Note: the PDK is modified. The flow below ran on ASAP7 with modified .lib files, in which the cells' delays, pin capacitances and power were randomly rescaled. The results are therefore not those of the original ASAP7. The other PDK files (.lef, .gds, wire RC) are unchanged.

## config.mk

```make
export PLATFORM = asap7
export DESIGN_NAME = uart_rx_flat
export DESIGN_NICKNAME = d
export VERILOG_FILES = /design/src/rtl/uart_rx_pkg.sv /design/src/rtl/uart_rx_if.sv /design/src/rtl/uart_rx_sync.sv /design/src/rtl/uart_rx.sv /design/src/flat_wrapper.sv
export SDC_FILE = /design/constraint.sdc
export NUM_CORES = 1
export LEC_CHECK = 0
export ABC_AREA = 1
export ABC_CLOCK_PERIOD_IN_PS = 130
export BC_NLDM_LIB_FILES = /design/modified/asap7sc7p5t_AO_RVT_FF_nldm_211120.lib /design/modified/asap7sc7p5t_INVBUF_RVT_FF_nldm_220122.lib /design/modified/asap7sc7p5t_OA_RVT_FF_nldm_211120.lib /design/modified/asap7sc7p5t_SIMPLE_RVT_FF_nldm_211120.lib /design/modified/asap7sc7p5t_SEQ_RVT_FF_nldm_220123.lib
export BUFFER_PORTS_ARGS = -buffer_cell BUFx4_ASAP7_75t_R
export CORE_MARGIN = 2
export CORE_UTILIZATION = 44
export CORNER = BC
export CTS_CLUSTER_SIZE = 20
export DETAILED_ROUTE_END_ITERATION = 8
export HOLD_SLACK_MARGIN = 2.0
export PLACE_DENSITY = 0.66
export SYNTH_ARGS = -nofsm -noshare
export SYNTH_HDL_FRONTEND = slang
export SYNTH_SLANG_ARGS = --single-unit
```

## constraint.sdc

```tcl
# times in ps, capacitances in fF
create_clock -name i_clk -period 130 [get_ports i_clk]
set_clock_uncertainty 20 [all_clocks]
set_input_delay 32.5 -clock i_clk [delete_from_list [all_inputs] [get_ports i_clk]]
set_output_delay 32.5 -clock i_clk [all_outputs]
set_load 5 [all_outputs]
```

## src/rtl/uart_rx_pkg.sv

```systemverilog
// Shared definitions for the UART receiver: FSM state encoding and default frame geometry.
// The optional parity bit is selected at build time with UART_RX_PARITY_EN.
package uart_rx_pkg;

    typedef enum logic [2:0] {
        IDLE   = 3'd0,
        START  = 3'd1,
        DATA   = 3'd2,
        PARITY = 3'd3,
        STOP   = 3'd4
    } rx_state_e;

    localparam int DEF_NB_BITS = 8;
    localparam int DEF_N_TICKS = 16;

endpackage

```

## src/rtl/uart_rx_if.sv

```systemverilog
// Parallel-side bundle of the UART receiver: serial line, oversample tick, word and strobes.
// state mirrors the receiver FSM for observation; UART_RX_PARITY_EN does not change this bundle.
interface uart_rx_if
    import uart_rx_pkg::*;
#(
    parameter int NB_BITS = DEF_NB_BITS
);
    // Handshake: the receiver has no back-pressure. o_rx_done, o_frame_err and o_parity_err
    // are single-cycle strobes; o_data is valid from the o_rx_done cycle until the next one.
    logic               i_rx;
    logic               i_tick;
    logic [NB_BITS-1:0] o_data;
    logic               o_rx_done;
    logic               o_frame_err;
    logic               o_parity_err;
    rx_state_e          state;

    modport master (
        output i_rx,
        output i_tick,
        input  o_data,
        input  o_rx_done,
        input  o_frame_err,
        input  o_parity_err,
        input  state
    );

    modport slave (
        input  i_rx,
        input  i_tick,
        output o_data,
        output o_rx_done,
        output o_frame_err,
        output o_parity_err,
        output state
    );

endinterface

```

## src/rtl/uart_rx_sync.sv

```systemverilog
// Two-flop synchronizer for the asynchronous serial line plus falling-edge detect.
// All flops reset to the idle-high line level, so reset never fakes a start edge.
module uart_rx_sync (
    input  logic i_clk,
    input  logic i_rst_n,
    input  logic rx,
    output logic rx_s,
    output logic fall
);

    logic meta;
    logic sync;
    logic prev;

    always_ff @(posedge i_clk or negedge i_rst_n) begin
        if (!i_rst_n) begin
            meta <= 1'b1;
            sync <= 1'b1;
            prev <= 1'b1;
        end else begin
            meta <= rx;
            sync <= meta;
            prev <= sync;
        end
    end

    assign rx_s = sync;
    assign fall = prev & ~sync;

endmodule

```

## src/rtl/uart_rx.sv

```systemverilog
// UART receiver: 1 start, NB_BITS data (LSB first), optional even parity, 1 stop bit.
// Define UART_RX_PARITY_EN to expect a parity bit; otherwise o_parity_err is tied low.
module uart_rx
    import uart_rx_pkg::*;
#(
    parameter int NB_BITS = DEF_NB_BITS,
    parameter int N_TICKS = DEF_N_TICKS
) (
    input  logic      i_clk,
    input  logic      i_rst_n,
    uart_rx_if.slave  bus
);

    localparam int TW = $clog2(N_TICKS);
    localparam int BW = $clog2(NB_BITS + 1);

    localparam logic [TW-1:0] HALF_LAST = TW'(N_TICKS / 2 - 1);
    localparam logic [TW-1:0] FULL_LAST = TW'(N_TICKS - 1);
    localparam logic [BW-1:0] BIT_LAST  = BW'(NB_BITS - 1);

    logic               rx_s;
    logic               fall;
    rx_state_e          state;
    logic [TW-1:0]      tick_cnt;
    logic [BW-1:0]      bit_cnt;
    logic [NB_BITS-1:0] shreg;
    logic [NB_BITS-1:0] data_q;
    logic               done_q;
    logic               ferr_q;
`ifdef UART_RX_PARITY_EN
    logic               par_bit;
    logic               perr_q;
`endif

    uart_rx_sync u_sync (
        .i_clk   (i_clk),
        .i_rst_n (i_rst_n),
        .rx      (bus.i_rx),
        .rx_s    (rx_s),
        .fall    (fall)
    );

    // Every sample after the start-bit centre lands one full bit period later,
    // so DATA, PARITY and STOP all fire on tick_cnt == N_TICKS-1.
    always_ff @(posedge i_clk or negedge i_rst_n) begin
        if (!i_rst_n) begin
            state    <= IDLE;
            tick_cnt <= '0;
            bit_cnt  <= '0;
            shreg    <= '0;
            data_q   <= '0;
            done_q   <= 1'b0;
            ferr_q   <= 1'b0;
`ifdef UART_RX_PARITY_EN
            par_bit  <= 1'b0;
            perr_q   <= 1'b0;
`endif
        end else begin
            done_q <= 1'b0;
            ferr_q <= 1'b0;
`ifdef UART_RX_PARITY_EN
            perr_q <= 1'b0;
`endif
            case (state)
                IDLE: begin
                    // Only a 1->0 edge arms; a line stuck low stays ignored.
                    if (fall) begin
                        state    <= START;
                        tick_cnt <= '0;
                    end
                end

                START: begin
                    if (bus.i_tick) begin
                        if (tick_cnt == HALF_LAST) begin
                            tick_cnt <= '0;
                            if (!rx_s) begin
                                state   <= DATA;
                                bit_cnt <= '0;
                            end else begin
                                state <= IDLE;
                            end
                        end else begin
                            tick_cnt <= tick_cnt + 1'b1;
                        end
                    end
                end

                DATA: begin
                    if (bus.i_tick) begin
                        if (tick_cnt == FULL_LAST) begin
                            tick_cnt <= '0;
                            shreg    <= NB_BITS'({rx_s, shreg} >> 1);
                            bit_cnt  <= bit_cnt + 1'b1;
                            if (bit_cnt == BIT_LAST) begin
`ifdef UART_RX_PARITY_EN
                                state <= PARITY;
`else
                                state <= STOP;
`endif
                            end
                        end else begin
                            tick_cnt <= tick_cnt + 1'b1;
                        end
                    end
                end

`ifdef UART_RX_PARITY_EN
                PARITY: begin
                    if (bus.i_tick) begin
                        if (tick_cnt == FULL_LAST) begin
                            tick_cnt <= '0;
                            par_bit  <= rx_s;
                            state    <= STOP;
                        end else begin
                            tick_cnt <= tick_cnt + 1'b1;
                        end
                    end
                end
`endif

                STOP: begin
                    if (bus.i_tick) begin
                        if (tick_cnt == FULL_LAST) begin
                            tick_cnt <= '0;
                            state    <= IDLE;
                            if (rx_s) begin
                                data_q <= shreg;
                                done_q <= 1'b1;
                            end else begin
                                ferr_q <= 1'b1;
                            end
`ifdef UART_RX_PARITY_EN
                            perr_q <= (^shreg) ^ par_bit;
`endif
                        end else begin
                            tick_cnt <= tick_cnt + 1'b1;
                        end
                    end
                end

                default: begin
                    state    <= IDLE;
                    tick_cnt <= '0;
                end
            endcase
        end
    end

    assign bus.o_data      = data_q;
    assign bus.o_rx_done   = done_q;
    assign bus.o_frame_err = ferr_q;
    assign bus.state       = state;
`ifdef UART_RX_PARITY_EN
    assign bus.o_parity_err = perr_q;
`else
    assign bus.o_parity_err = 1'b0;
`endif

endmodule

```

## src/flat_wrapper.sv

```systemverilog
// flat-port wrapper written by rule: the top's interface ports become plain ports
module uart_rx_flat import uart_rx_pkg::*;
#(
    parameter int NB_BITS = DEF_NB_BITS,
    parameter int N_TICKS = DEF_N_TICKS
)
  (i_clk, i_rst_n, bus_i_rx, bus_i_tick, bus_o_data, bus_o_rx_done, bus_o_frame_err, bus_o_parity_err, bus_state);
  uart_rx_if #(.NB_BITS(NB_BITS)) bus_i ();
  input  logic i_clk;
  input  logic i_rst_n;
  input wire logic [$bits(bus_i.i_rx)-1:0] bus_i_rx;
  input wire logic [$bits(bus_i.i_tick)-1:0] bus_i_tick;
  output wire logic [$bits(bus_i.o_data)-1:0] bus_o_data;
  output wire logic [$bits(bus_i.o_rx_done)-1:0] bus_o_rx_done;
  output wire logic [$bits(bus_i.o_frame_err)-1:0] bus_o_frame_err;
  output wire logic [$bits(bus_i.o_parity_err)-1:0] bus_o_parity_err;
  output wire logic [$bits(bus_i.state)-1:0] bus_state;
  assign bus_i.i_rx = bus_i_rx;
  assign bus_i.i_tick = bus_i_tick;
  assign bus_o_data = bus_i.o_data;
  assign bus_o_rx_done = bus_i.o_rx_done;
  assign bus_o_frame_err = bus_i.o_frame_err;
  assign bus_o_parity_err = bus_i.o_parity_err;
  assign bus_state = bus_i.state;
  uart_rx #(.NB_BITS(NB_BITS), .N_TICKS(N_TICKS)) u_core (.i_clk(i_clk), .i_rst_n(i_rst_n), .bus(bus_i));
endmodule
```

## asap7_excerpts/config.mk

```make
# From asap7/config.mk (excerpt)
# A value set with ?= is a default, which the design's own settings replace.
export DONT_USE_CELLS          = *x1p*_ASAP7* *xp*_ASAP7*
export DONT_USE_CELLS          += SDF* ICG*
export PLACE_DENSITY ?= 0.60
export MIN_ROUTING_LAYER       ?= M2
export MIN_CLK_ROUTING_LAYER   ?= M4
export MAX_ROUTING_LAYER       ?= M7
```

## asap7_excerpts/tech.lef

```lef
# From asap7/lef/asap7_tech_1x_201209.lef (excerpt)
LAYER M1
  TYPE ROUTING ;
  DIRECTION VERTICAL ;
  PITCH 0.036 ;
  WIDTH 0.018 ;
END M1
LAYER M2
  TYPE ROUTING ;
  DIRECTION HORIZONTAL ;
  WIDTH 0.018 ;
  PITCH 0.045 0.036 ;
END M2
LAYER M3
  TYPE ROUTING ;
  DIRECTION VERTICAL ;
  PITCH 0.036 ;
  WIDTH 0.018 ;
END M3
LAYER M4
  TYPE ROUTING ;
  DIRECTION HORIZONTAL ;
  PITCH 0.048 ;
  WIDTH 0.024 ;
END M4
LAYER M5
  TYPE ROUTING ;
  DIRECTION VERTICAL ;
  PITCH 0.048 ;
  WIDTH 0.024 ;
END M5
LAYER M6
  TYPE ROUTING ;
  DIRECTION HORIZONTAL ;
  PITCH 0.064 ;
  WIDTH 0.032 ;
END M6
LAYER M7
  TYPE ROUTING ;
  DIRECTION VERTICAL ;
  PITCH 0.064 ;
  WIDTH 0.032 ;
  TYPE ROUTING ;
  DIRECTION VERTICAL ;
END M7
# From asap7/lef/asap7sc7p5t_28_R_1x_220121a.lef (excerpt)
SITE asap7sc7p5t
  CLASS CORE ;
  SIZE 0.054 BY 0.270 ;
END asap7sc7p5t
```

## asap7_excerpts/setRC.tcl

```tcl
# From asap7/setRC.tcl (excerpt)
# Resistance in kohm and capacitance in fF, per um of wire. Final timing uses extracted values instead.
set_layer_rc -layer M2 -resistance 4.62311E-02 -capacitance 1.84542E-01
set_layer_rc -layer M3 -resistance 3.63251E-02 -capacitance 1.53955E-01
set_layer_rc -layer M4 -resistance 2.03083E-02 -capacitance 1.89434E-01
set_layer_rc -layer M5 -resistance 1.93005E-02 -capacitance 1.71593E-01
set_layer_rc -layer M6 -resistance 1.18619E-02 -capacitance 1.76146E-01
set_layer_rc -layer M7 -resistance 1.25311E-02 -capacitance 1.47030E-01
set_wire_rc -signal -resistance 3.23151E-02 -capacitance 1.73323E-01
set_wire_rc -clock -resistance 5.13971E-02 -capacitance 1.44549E-01
```

## asap7_excerpts/modified/cells.lib

```liberty
/* Modified .lib (not the original ASAP7 values) */
/* Excerpt of the modified library that the flow read. Cells: for some kinds of gate, the type with
   the most instances after synthesis of the first run. Some cells of the worst setup path after
   layout of the first run are included. Some of that path's arcs have their delay table, with only
   the index points near the path's slews and loads. Further tables are examples, with their first
   few index points only. All files have the units and conditions of the first. Everything else is
   left out. */
/* /design/modified/asap7sc7p5t_AO_RVT_FF_nldm_211120.lib (modified) */
library (asap7sc7p5t_AO_RVT_FF_nldm_211120) {
  delay_model : table_lookup;
  capacitive_load_unit (1,ff);
  leakage_power_unit : "1pW";
  time_unit : "1ps";
  voltage_unit : "1V";
  nom_voltage : 0.77;
  lu_table_template (delay_template_7x7_x1) {
    variable_1 : input_net_transition;
    variable_2 : total_output_net_capacitance;
  }
  cell (AOI21x1_ASAP7_75t_R) {
    area : 0.11664;
    leakage_power () {
      value : 113.11;
    }
    pin (Y) {
      direction : output;
      function : "(!A1 * !B) + (!A2 * !B)";
      timing () {
        related_pin : "A1";
        timing_sense : negative_unate;
        timing_type : combinational;
        cell_rise (delay_template_7x7_x1) {
          index_1 ("5, 10, 20");
          index_2 ("0.36, 0.72");
          values ( \
            "3.46152, 4.06253", \
            "4.00684, 4.67499", \
            "4.75293, 5.52227" \
          );
        }
      }
    }
    pin (A1) {
      direction : input;
      capacitance : 1.10341;
    }
    pin (A2) {
      direction : input;
      capacitance : 0.969895;
    }
    pin (B) {
      direction : input;
      capacitance : 1.10504;
    }
  }
}
/* /design/modified/asap7sc7p5t_INVBUF_RVT_FF_nldm_220122.lib (modified) */
library (asap7sc7p5t_INVBUF_RVT_FF_nldm_211120) {
  lu_table_template (delay_template_7x7_x1) {
    variable_1 : input_net_transition;
    variable_2 : total_output_net_capacitance;
  }
  cell (BUFx12f_ASAP7_75t_R) {
    area : 0.26244;
    leakage_power () {
      value : 1080.25;
    }
    pin (Y) {
      direction : output;
      function : "A";
    }
    pin (A) {
      direction : input;
      capacitance : 2.13343;
    }
  }
  cell (BUFx6f_ASAP7_75t_R) {
    area : 0.1458;
    pin (Y) {
      direction : output;
      function : "A";
      timing () {
        related_pin : "A";
        timing_sense : positive_unate;
        timing_type : combinational;
        cell_rise (delay_template_7x7_x1) {
          index_1 ("5, 10");
          index_2 ("2.88, 5.76");
          values ( \
            "8.2729, 9.52994", \
            "9.43885, 10.6895" \
          );
        }
        cell_fall (delay_template_7x7_x1) {
          index_1 ("5, 10, 20");
          index_2 ("2.88, 5.76");
          values ( \
            "8.62995, 9.83682", \
            "9.89017, 11.0882", \
            "12.166, 13.3827" \
          );
        }
      }
    }
    pin (A) {
      direction : input;
      capacitance : 1.09319;
    }
  }
  cell (INVx1_ASAP7_75t_R) {
    area : 0.04374;
    leakage_power () {
      value : 74.3649;
    }
    pin (Y) {
      direction : output;
      function : "!A";
    }
    pin (A) {
      direction : input;
      capacitance : 0.587996;
    }
  }
  cell (INVx5_ASAP7_75t_R) {
    area : 0.10206;
    pin (Y) {
      direction : output;
      function : "!A";
      timing () {
        related_pin : "A";
        timing_sense : negative_unate;
        timing_type : combinational;
        cell_rise (delay_template_7x7_x1) {
          index_1 ("5, 10");
          index_2 ("2.88, 5.76");
          values ( \
            "3.63746, 4.87587", \
            "4.64112, 6.17226" \
          );
        }
      }
    }
    pin (A) {
      direction : input;
      capacitance : 2.77644;
    }
  }
}
/* /design/modified/asap7sc7p5t_OA_RVT_FF_nldm_211120.lib (modified) */
library (asap7sc7p5t_OA_RVT_FF_nldm_211120) {
  lu_table_template (delay_template_7x7_x1) {
    variable_1 : input_net_transition;
    variable_2 : total_output_net_capacitance;
  }
  cell (OAI21x1_ASAP7_75t_R) {
    area : 0.11664;
    leakage_power () {
      value : 170.329;
    }
    pin (Y) {
      direction : output;
      function : "(!A1 * !A2) + (!B)";
      timing () {
        related_pin : "A1";
        timing_sense : negative_unate;
        timing_type : combinational;
        cell_rise (delay_template_7x7_x1) {
          index_1 ("5, 10, 20");
          index_2 ("0.72, 1.44");
          values ( \
            "6.48048, 8.10903", \
            "7.76009, 9.36309", \
            "9.89561, 11.8783" \
          );
        }
      }
    }
    pin (A1) {
      direction : input;
      capacitance : 1.15247;
    }
    pin (A2) {
      direction : input;
      capacitance : 1.0034;
    }
    pin (B) {
      direction : input;
      capacitance : 1.28237;
    }
  }
}
/* /design/modified/asap7sc7p5t_SIMPLE_RVT_FF_nldm_211120.lib (modified) */
library (asap7sc7p5t_SIMPLE_RVT_FF_nldm_250407) {
  lu_table_template (delay_template_7x7) {
    variable_1 : input_net_transition;
    variable_2 : total_output_net_capacitance;
  }
  power_lut_template (power_template_7x7) {
    variable_1 : input_transition_time;
    variable_2 : total_output_net_capacitance;
  }
  cell (AND3x1_ASAP7_75t_R) {
    area : 0.08748;
    cell_leakage_power : 87.6959;
    leakage_power () {
      value : 87.6959;
    }
    pin (Y) {
      direction : output;
      function : "(A * B * C)";
      timing () {
        related_pin : "A";
        timing_sense : positive_unate;
        timing_type : combinational;
        cell_rise (delay_template_7x7) {
          index_1 ("5, 10");
          index_2 ("0.72, 1.44, 2.88");
          values ( \
            "12.0258, 13.9803, 17.3177", \
            "12.9845, 14.9281, 18.2604" \
          );
        }
      }
    }
    pin (A) {
      direction : input;
      capacitance : 0.542257;
    }
    pin (B) {
      direction : input;
      capacitance : 0.508331;
    }
    pin (C) {
      direction : input;
      capacitance : 0.535696;
    }
  }
  cell (NAND2x1_ASAP7_75t_R) {
    area : 0.08748;
    cell_leakage_power : 212.496;
    leakage_power () {
      value : 212.496;
    }
    pin (Y) {
      direction : output;
      function : "(!A) + (!B)";
      timing () {
        related_pin : "A";
        timing_sense : negative_unate;
        timing_type : combinational;
        cell_rise (delay_template_7x7) {
          index_1 ("5, 10, 20");
          index_2 ("0.72, 1.44");
          values ( \
            "3.95502, 4.97617", \
            "4.79093, 5.81818", \
            "6.27009, 7.49236" \
          );
        }
      }
      internal_power () {
        related_pin : "B";
        rise_power (power_template_7x7) {
          index_1 ("5, 10, 20");
          index_2 ("0.72, 1.44, 2.88");
          values ( \
            "0.284891, 0.311478, 0.335805", \
            "0.259838, 0.282905, 0.309735", \
            "0.25098, 0.26478, 0.283293" \
          );
        }
      }
    }
    pin (A) {
      direction : input;
      capacitance : 0.820025;
    }
    pin (B) {
      direction : input;
      capacitance : 0.821218;
    }
  }
  cell (NOR2x1_ASAP7_75t_R) {
    area : 0.08748;
    cell_leakage_power : 130.279;
    leakage_power () {
      value : 130.279;
    }
    pin (Y) {
      direction : output;
      function : "(!A * !B)";
      timing () {
        related_pin : "A";
        timing_sense : negative_unate;
        timing_type : combinational;
        cell_rise (delay_template_7x7) {
          index_1 ("5, 10, 20");
          index_2 ("0.72, 1.44");
          values ( \
            "4.73646, 6.05516", \
            "5.58723, 6.94802", \
            "6.68329, 8.30574" \
          );
        }
      }
      internal_power () {
        related_pin : "B";
        rise_power (power_template_7x7) {
          index_1 ("5, 10");
          index_2 ("0.72, 1.44");
          values ( \
            "0.629399, 0.643945", \
            "0.613227, 0.62529" \
          );
        }
      }
    }
    pin (A) {
      direction : input;
      capacitance : 0.99139;
    }
    pin (B) {
      direction : input;
      capacitance : 1.00481;
    }
  }
  cell (TIEHIx1_ASAP7_75t_R) {
    area : 0.04374;
    cell_leakage_power : 2.44751;
    leakage_power () {
      value : 2.44751;
    }
    pin (H) {
      direction : output;
      function : "1";
    }
  }
  cell (XOR2x2_ASAP7_75t_R) {
    area : 0.16038;
    cell_leakage_power : 249.198;
    leakage_power () {
      value : 249.198;
    }
    pin (Y) {
      direction : output;
      function : "(A * !B) + (!A * B)";
      timing () {
        related_pin : "A";
        timing_sense : non_unate;
        timing_type : combinational;
        cell_rise (delay_template_7x7) {
          index_1 ("5, 10, 20");
          index_2 ("1.44, 2.88");
          values ( \
            "12.909, 14.3537", \
            "13.729, 15.176", \
            "15.1551, 16.6033" \
          );
        }
      }
    }
    pin (A) {
      direction : input;
      capacitance : 0.766786;
    }
    pin (B) {
      direction : input;
      capacitance : 0.83294;
    }
  }
}
/* /design/modified/asap7sc7p5t_SEQ_RVT_FF_nldm_220123.lib (modified) */
library (asap7sc7p5t_SEQ_RVT_FF_nldm_220123) {
  lu_table_template (delay_template_7x7) {
    variable_1 : input_net_transition;
    variable_2 : total_output_net_capacitance;
  }
  power_lut_template (passive_power_template_7x1) {
    variable_1 : input_transition_time;
  }
  cell (DFFASRHQNx1_ASAP7_75t_R) {
    area : 0.37908;
    leakage_power () {
      value : 411.849;
    }
    pin (QN) {
      direction : output;
      function : "IQN";
      timing () {
        related_pin : "CLK";
        timing_sense : non_unate;
        timing_type : rising_edge;
        cell_fall (delay_template_7x7) {
          index_1 ("5, 10, 20, 40");
          index_2 ("0.72, 1.44, 2.88");
          values ( \
            "32.5049, 35.9922, 41.6134", \
            "33.8686, 37.3603, 42.9821", \
            "36.3626, 39.8488, 45.4782", \
            "40.0561, 43.5394, 49.1607" \
          );
        }
      }
    }
    pin (CLK) {
      direction : input;
      capacitance : 0.483026;
      internal_power () {
        when : "(!D * !RESETN * !SETN * !QN)";
        rise_power (passive_power_template_7x1) {
          index_1 ("5, 10, 20");
          values ( \
            "0.44823, 0.441744, 0.435462" \
          );
        }
      }
    }
    pin (D) {
      direction : input;
      capacitance : 0.598492;
    }
    pin (RESETN) {
      direction : input;
      capacitance : 0.770793;
    }
    pin (SETN) {
      direction : input;
      capacitance : 1.11788;
    }
    ff (IQN,IQNN) {
      clear : "!SETN";
      clocked_on : "CLK";
      next_state : "!D";
      preset : "!RESETN";
    }
  }
}
```

# results with the modified .lib
* Use of the excerpt's cells after synthesis of the first run
** Instances and area
- NAND2x1 :: count 55, area 4.811 µm²
- DFFASRHQNx1 :: count 32, area 12.131 µm²
- INVx1 :: count 31, area 1.356 µm²
- NOR2x1 :: count 18, area 1.575 µm²
- AOI21x1 :: count 9, area 1.050 µm²
- OAI21x1 :: count 8, area 0.933 µm²
- XOR2x2 :: count 4, area 0.642 µm²
- BUFx12f :: count 1, area 0.262 µm²
- BUFx6f :: count 1, area 0.146 µm²
- INVx5 :: count 1, area 0.102 µm²
- AND3x1 :: count 1, area 0.087 µm²
- TIEHIx1 :: count 1, area 0.044 µm²
- other types (9) :: count 32, area 3.660 µm²
- all cells :: count 194, area 26.798 µm²

* Slew, load and delay along the final worst setup path of the first run
With extracted wires. A load is pins plus wire; the timer also models wire resistance, so a delay can differ from the table's value at that load.
** Launch
- Path type :: register to output
- Clock arrival at the launching flip-flop :: 26.2 ps
** Arcs
- DFFASRHQNx1 :: timing arc CLK->QN, edge in and out rise->fall, input wire delay 0.0 ps, input slew 16.9 ps, load 1.17 fF, arc delay 37.7 ps, arrival at the output 63.9 ps
- BUFx6f :: timing arc A->Y, edge in and out fall->fall, input wire delay 0.1 ps, input slew 15.3 ps, load 3.52 fF, arc delay 11.3 ps, arrival at the output 75.3 ps
- INVx5 :: timing arc A->Y, edge in and out fall->rise, input wire delay 0.3 ps, input slew 5.1 ps, load 2.10 fF, arc delay 3.2 ps, arrival at the output 78.8 ps
- BUFx6f :: timing arc A->Y, edge in and out rise->rise, input wire delay 0.3 ps, input slew 3.6 ps, load 5.24 fF, arc delay 8.7 ps, arrival at the output 87.9 ps
** End of the path
- Arrival time :: 88.4 ps
- Required time :: 77.5 ps
- Path slack :: -10.9 ps

# results with the modified .lib
==> results of run 1 <==
worst paths after layout:
kind	end	slack, ps	from	cells after the start
worst min-delay path	u_core.bit_cnt[2]	5	bus_i_tick	6
worst max register to register	u_core.shreg[0]	-10	u_core.bus.state[0]	9
worst max-delay path	bus_state[0]	-11	u_core.bus.state[0]	3
min in group asynchronous	u_core.shreg[1]	6	i_rst_n	4
max in group asynchronous	u_core.u_sync.rx_s	41	i_rst_n	4
worst min register to register	u_core.u_sync.rx_s	6	u_core.u_sync.meta	1
registers in the layout, summed over array words and instances, names as in the netlist:
| name | cells |
|---|---|
| u_core.bit_cnt | 4 |
| u_core.shreg | 8 |
| u_core.bus.o_frame_err | 1 |
| u_core.u_sync.meta | 1 |
| u_core.tick_cnt | 4 |
| u_core.bus.state | 3 |
| u_core.u_sync.rx_s | 1 |
| u_core.bus.o_data | 8 |
| u_core.bus.o_rx_done | 1 |
| u_core.u_sync.prev | 1 |
where the power goes:
| group | switching [mW] | leakage (nW) | total [mW] | internal, mW |
|---|---|---|---|---|
| registers | 0.0175 | 7.41 | 0.399 | 0.382 |
| logic | 0.425 | 42.7 | 0.811 | 0.386 |
| clock network | 0.132 | 1.39 | 0.294 | 0.162 |
| total | 0.574 | 51.5 | 1.50 | 0.931 |
synthesized netlist by cell type (all sizes together):
master | count | area share (%)
AND3 | 1 | 0.33
AO21 | 7 | 2.3
AOI21 | 9 | 3.9
BUF | 4 | 2.1
DFFASRHQN | 32 | 45
INV | 37 | 6.5
NAND2 | 63 | 22
NAND3 | 4 | 2.4
NOR2 | 22 | 8.1
OAI21 | 8 | 3.5
TIEHI | 1 | 0.16
TIELO | 1 | 0.16
XNOR2 | 1 | 0.60
XOR2 | 4 | 2.4
final cells by class:
| cell class | count | area [sq um] | share of cell area (%) |
|---|---|---|---|
| Multi-Input combinational cell | 121 | 13.1 | 35.3 |
| Sequential cell | 32 | 12.1 | 32.8 |
| Timing Repair Buffer | 58 | 6.02 | 16.3 |
| Inverter | 37 | 1.87 | 5.04 |
| Tap cell | 56 | 1.63 | 4.41 |
| Tie cell | 33 | 1.44 | 3.90 |
| Clock buffer | 6 | 0.685 | 1.85 |
| Clock inverter | 2 | 0.160 | 0.433 |
metal layers:
metal  GRT usage [%]  part of all wire [%]
M2              9.07                    39
M4              1.53                   6.6
M5              1.28                   3.0
M7                 0                     0
M6                 0                     0
M3              8.92                    51
logic make-up after synthesis:
| logic type | synth area share [%] |
|---|---|
| other | 0.326 |
| buffers and inverters | 8.65 |
| flip-flops | 45.3 |
| AND/OR/NAND/NOR | 33.1 |
| XOR/XNOR | 2.99 |
| AO/OA/AOI/OAI | 9.68 |
what timing repair did:
item / CTS / global route
setup endpoints to repair: 29 / 41
setup buffers: 16 / 2
hold buffers: 6 / 0
gates cloned: 3 / 0
pin swaps: 5 / 2
hold endpoints to repair: 23 / 0
gates resized for setup: 44 / 2
metrics by stage:
stage	instance area, sq um	instances	power [mW]	hold WS [ps]	TNS (ps)
after floorplan	28.3	225	0.928	-10.5	-30.0
after global placement	32.7	311	1.10	6.37	0
after detailed placement	32.7	311	1.10	6.54	0
after CTS	36.9	344	1.51	5.07	-217
after global routing	37.0	345	1.56	4.65	-356
final	37.0	345	1.50	4.74	-217
critical path, delay by kind of cell, from the launching register on:
family | cells | cell delay [ps]
flops | 1 | 38
buf+inv | 3 | 23
==> results.md, run 1 <==
- Total global-route track usage: 4.29%
- CTS max path bufs: 2
- Fillers: 343
- Mean post-synth cell area: 0.138 sq um
- Critical path, cell by cell: BUFx6f > INVx5 > BUFx6f
- Row count: 28
- Max transition margin: 81.6%
- Cell count after synthesis: 194
- CP endpoint kind: output port
- DIE AREA: 139 sq um
- Synth warn: 1
- Post-Syn Area: 26.8 sq um
- Commonest non-fill, non-tap cells in the layout: NAND2x1 (49), BUFx3 (32), DFFASRHQNx1 (32), TIEHIx1 (32), INVx1 (27)
- Worst Tran Pin Value: 59.0 ps
- CTS tree: done
- Starting Density: 45.9%
- Crit Path Class: flop to output port
- Worst path required time: 78 ps
- Gr ovfl total: 0
- RSZ-0062 raised after global routing: yes
- Core Util, Final: 63.4%
- Tmin final: 141 ps
- Clock tree sinks: 32
- Vias: 1735
- Post-Route WL: 438 um
- M2 WL: 169 um
- Height of the die: 11.8 um
- Power per cell area: 40700 nW/um^2
- Finish-stage setup viols: 41
- Fmax: 7100 MHz
- GP Congestion: 0.536
- Final worst setup slack: -10.9 ps
- CTS Buf Count: 5
- Sequential-to-total area share from yosys stat: 45.3%
- Die Span X: 11.8 um
- Floorplan Core Area: 58.4 sq um
- DRC viols: 0
- CP dominant cell by count: BUFx6f
- Hold Path Class: input port to flop
- Pleak: 51.5 nW
- CP startpoint kind: flop
- Global-route wire length before repair: 778 um
- Share of cells above drive strength 1: 36.0%
- Largest stage delay on the critical path: 38 ps
- ANT nets after route: 0
- Pre-CTS setup slack: 0.540 ps
- M4 WL: 29 um
- Synthesized flop and latch total: 32
- Vias in the first global route: 1720
- Ports: 18
- Period utilisation layout: 108%
- Post-DR vias/cell: 5.03
- Final #Nets: 292
- Yosys cell types: 21
- Area delta synth->final: 38.1%
- CTS root buf: BUFx2
- Iter 0 DRT Violations: 15
- M3 wire len: 225 um
- Wire per inst: 1.27 um
- Crit path max-delay cell type: DFFASRHQNx1
- Clock Latency Late Sink: 26 ps
- Diode count: 0
- Reg clk slew, reported paths: 18 ps
- H-tree depth: 2
- Max-cap violations: 0
- Final HPWL DP: 309 um
- Max rail drop VDD: 8.42 mV
- Most common cell after layout, fill and taps aside: NAND2x1
- Failing checks: negative setup slack
- Hold Violations, Final: 0
- Port Buffers: 16
- Status: finished, violations left
- Pin count of the biggest net entering global routing: 23
- Drt pass-1 iters: 2
- Critical path arrival: 88 ps
- Max-slew violation count: 0
- Worst Path Max Fanout: 2
Power figures use the tool's default switching activity.
==> run 2, diff against run 1 <==
SYNTH_HIERARCHICAL = 1   (was default)
SYNTH_MINIMUM_KEEP_SIZE = 0   (was default)
# results with the modified .lib
==> run 2 against run 1 <==
Effect of this change: the flow still finishes with violations (negative setup slack); utilization increased by 4.9 points; critical path depth did not move; sequential power is 1% lower; cell count grew 3.2%; flip-flop and latch count unchanged; setup slack lost 0.080 ps; combinational power rose by 1%; routed wire length grew 9.4%; synthesized cell count decreased by 2.1%; first-iteration DRC count rose by 110%; register-to-register slack barely moved; maximum frequency about the same.
==> results.md, run 2 <==
- Most common cell after layout, fill and taps aside: BUFx3
- Ranking of synthesized cells by area: DFFASRHQNx1 (45%), NAND2x1 (11%), NOR2x1 (8.8%)
- Post-Syn Area: 26.9 sq um (+0.33%)
- Hold Path Class: input port to flop
- DRC viols: 0 (unchanged)
- Mean post-synth cell area: 0.142 sq um (+2.4%)
- CP startpoint kind: flop
- Yosys cell types: 24 (+14%)
- Hold Violations, Final: 0 (unchanged)
- R2R depth: 9 (unchanged)
- Vias: 1818 (+4.8%)
- Top FF cell, synth: DFFASRHQNx1
- FF-to-FF End: u_core/tick_cnt[2]
- GP Congestion: 0.537 (+0.26%)
- Worst hold slack: 4.33 ps (-0.409 ps)
- Worst Path Max Fanout: 2 (unchanged)
- Row count: 28 (unchanged)
- CTS Buf Count: 5 (unchanged)
- Area delta synth->final: 48.3%
- Power per cell area: 38300 nW/um^2 (-5.9%)
- Height of the die: 11.8 um (+0.10%)
- Top-area cell type share of the netlist area: 45.1% (-0.15 points)
- Pleak: 58.3 nW (+13%)
- Core Util, Final: 68.3% (+4.9 points)
- Max transition margin: 80.7% (-0.90 points)
- Wire per inst: 1.35 um (+6.0%)
- Fmax: 7090 MHz (about the same)
- Clock tree sinks: 32 (unchanged)
- Global-route wire length before repair: 766 um (-1.5%)
- Max-slew violation count: 0 (unchanged)
- Count leader, synth: NAND2x1
- Max-cap violations: 0 (unchanged)
- Post-Route WL: 479 um (+9.4%)
- Starting Density: 46.1% (+0.15 points)
- R2R setup slack: -10 ps (about the same)
- H-tree depth: 2 (unchanged)
- Die Span X: 11.8 um (+0.10%)
- Asr flop ratio synth: 100% (unchanged)
- RR Startpoint: u_core/bus.state[2]
- Pin count of the biggest net entering global routing: 24 (+4.3%)
- CTS root buf: BUFx2
- Final worst setup slack: -11.0 ps (-0.0800 ps)
- Worst Tran Pin Value: 61.9 ps (+2.86 ps)
- Ports: 18 (unchanged)
- CTS max path bufs: 2 (unchanged)
- Period utilisation layout: 108% (about the same)
- Total power: 1.53 mW (+1.4%)
- Top cells by instance count after synthesis: NAND2x1 (33), DFFASRHQNx1 (32), INVx1 (27), NOR2x1 (27), AO21x1 (15)
- RSZ-0062 raised after global routing: yes
- Area leader, netlist: DFFASRHQNx1
- Failing checks: negative setup slack
- Post-DR vias/cell: 5.11 (+1.5%)
- Floorplan Core Area: 58.4 sq um (unchanged)
- Crit Path Class: flop to output port
- Crit path capture: bus_state[2]
- Pre-CTS setup slack: -0.405 ps (-0.945 ps)
- Synthesized flop and latch total: 32 (unchanged)
- Vias in the first global route: 1684 (-2.1%)
- Worst path required time: 78 ps (about the same)
- Critical path origin: u_core/bus.state[2]
- Synth warn: 34 (+33)
- Gr ovfl total: 0 (unchanged)
- Total global-route track usage: 4.22% (-0.063 points)
- Commonest non-fill, non-tap cells in the layout: BUFx3 (37), DFFASRHQNx1 (32), TIEHIx1 (32)
- ANT nets after route: 0 (unchanged)
- CP endpoint kind: output port
- Diode count: 0 (unchanged)
- Critical path arrival: 88 ps (about the same)
- Share of cells above drive strength 1: 43.0% (+7.0 points)
- Cell count after synthesis: 190 (-2.1%)
- CTS tree: done
- Status: finished, violations left
- Iter 0 DRT Violations: 31 (+16)
- Final #Nets: 303 (+3.8%)
- Tmin final: 141 ps (+0.0800 ps)
- Finish-stage setup viols: 35 (-15%)
- Final HPWL DP: 305 um (-1.5%)
- DIE AREA: 140 sq um (+0.20%)
- Clock Latency Late Sink: 26 ps (about the same)
- Port Buffers: 16 (unchanged)
- Max rail drop VDD: 12.8 mV (+52%)
- Reg clk slew, reported paths: 17 ps (about the same)
- Drt pass-1 iters: 2 (unchanged)
- Sequential-to-total area share from yosys stat: 45.1% (-0.15 points)
-- run 2: repair_timing --
action / in CTS / in global routing
setup endpoints to repair: 21 / 41
setup buffers: 20 / 15
hold buffers: 5 / 1
pin swaps: 36 / 14
gates cloned: 0 / 3
endpoints found under the hold margin: 24 / 1
gates resized for setup: 48 / 11
-- run 2: worst min-delay path by stage --
| stage | start | endpoint | cells after the start |
|---|---|---|---|
| finish | bus_i_tick | u_core/bit_cnt[3] | 6 |
| global route | bus_i_tick | u_core/bit_cnt[3] | 6 |
| CTS | bus_i_rx | u_core/u_sync/meta | 3 |
| detailed placement | u_core/u_sync/meta | u_core/u_sync/rx_s | 1 |
| global placement | u_core/u_sync/meta | u_core/u_sync/rx_s | 1 |
| floorplan | i_rst_n | u_core/u_sync/meta | 0 |
-- run 2: layout make-up --
type	count	area (sq um)
inverter	36	1.92
fill	286	18.5
timing repair buffer	72	7.77
clock buffer	7	0.787
tap	56	1.63
multi-input combinational	119	14.1
clock inverter	1	0.0729
tie	33	1.44
sequential	32	12.1
-- run 2: cells by family after synthesis --
logic type | count (synthesis) | share of synthesized area, %
buffers and inverters | 39 | 7.92
other | 3 | 0.488
flip-flops | 32 | 45.1
AO/OA/AOI/OAI | 24 | 8.73
XOR/XNOR | 3 | 1.79
AND/OR/NAND/NOR | 89 | 36.0
-- run 2: power breakdown --
part / switching (mW) / internal (mW) / leakage (nW) / total [mW]
clock network: 0.128 / 0.179 / 1.39 / 0.307
registers: 0.0168 / 0.378 / 7.35 / 0.395
logic: 0.398 / 0.425 / 49.6 / 0.823
-- run 2: layer usage --
| metal | up-vias | track usage (%) | routed length (um) |
|---|---|---|---|
| M3 | 63 | 9.25 | 262 |
| M7 | - | 0 | 0 |
| M2 | 991 | 8.59 | 170 |
| M4 | 17 | 1.56 | 36 |
| M1 | 747 | - | - |
| M5 | 0 | 1.04 | 9 |
| M6 | 0 | 0 | 0 |
-- run 2: critical path, cell delays in order (launching register included) --
cell         delay (ps)
DFFASRHQNx1          38
BUFx6f               11
INVx5                 3
BUFx6f                9
-- run 2: stage by stage --
stage,instances,instance area (sq um),setup TNS [ps]
3_5_place_dp,304,32.7,-1.33
4_1_cts,337,37.1,-173
3_3_place_gp,304,32.7,0
2_1_floorplan,220,28.3,-96.2
6_report,356,39.9,-164
5_1_grt,356,39.9,-298
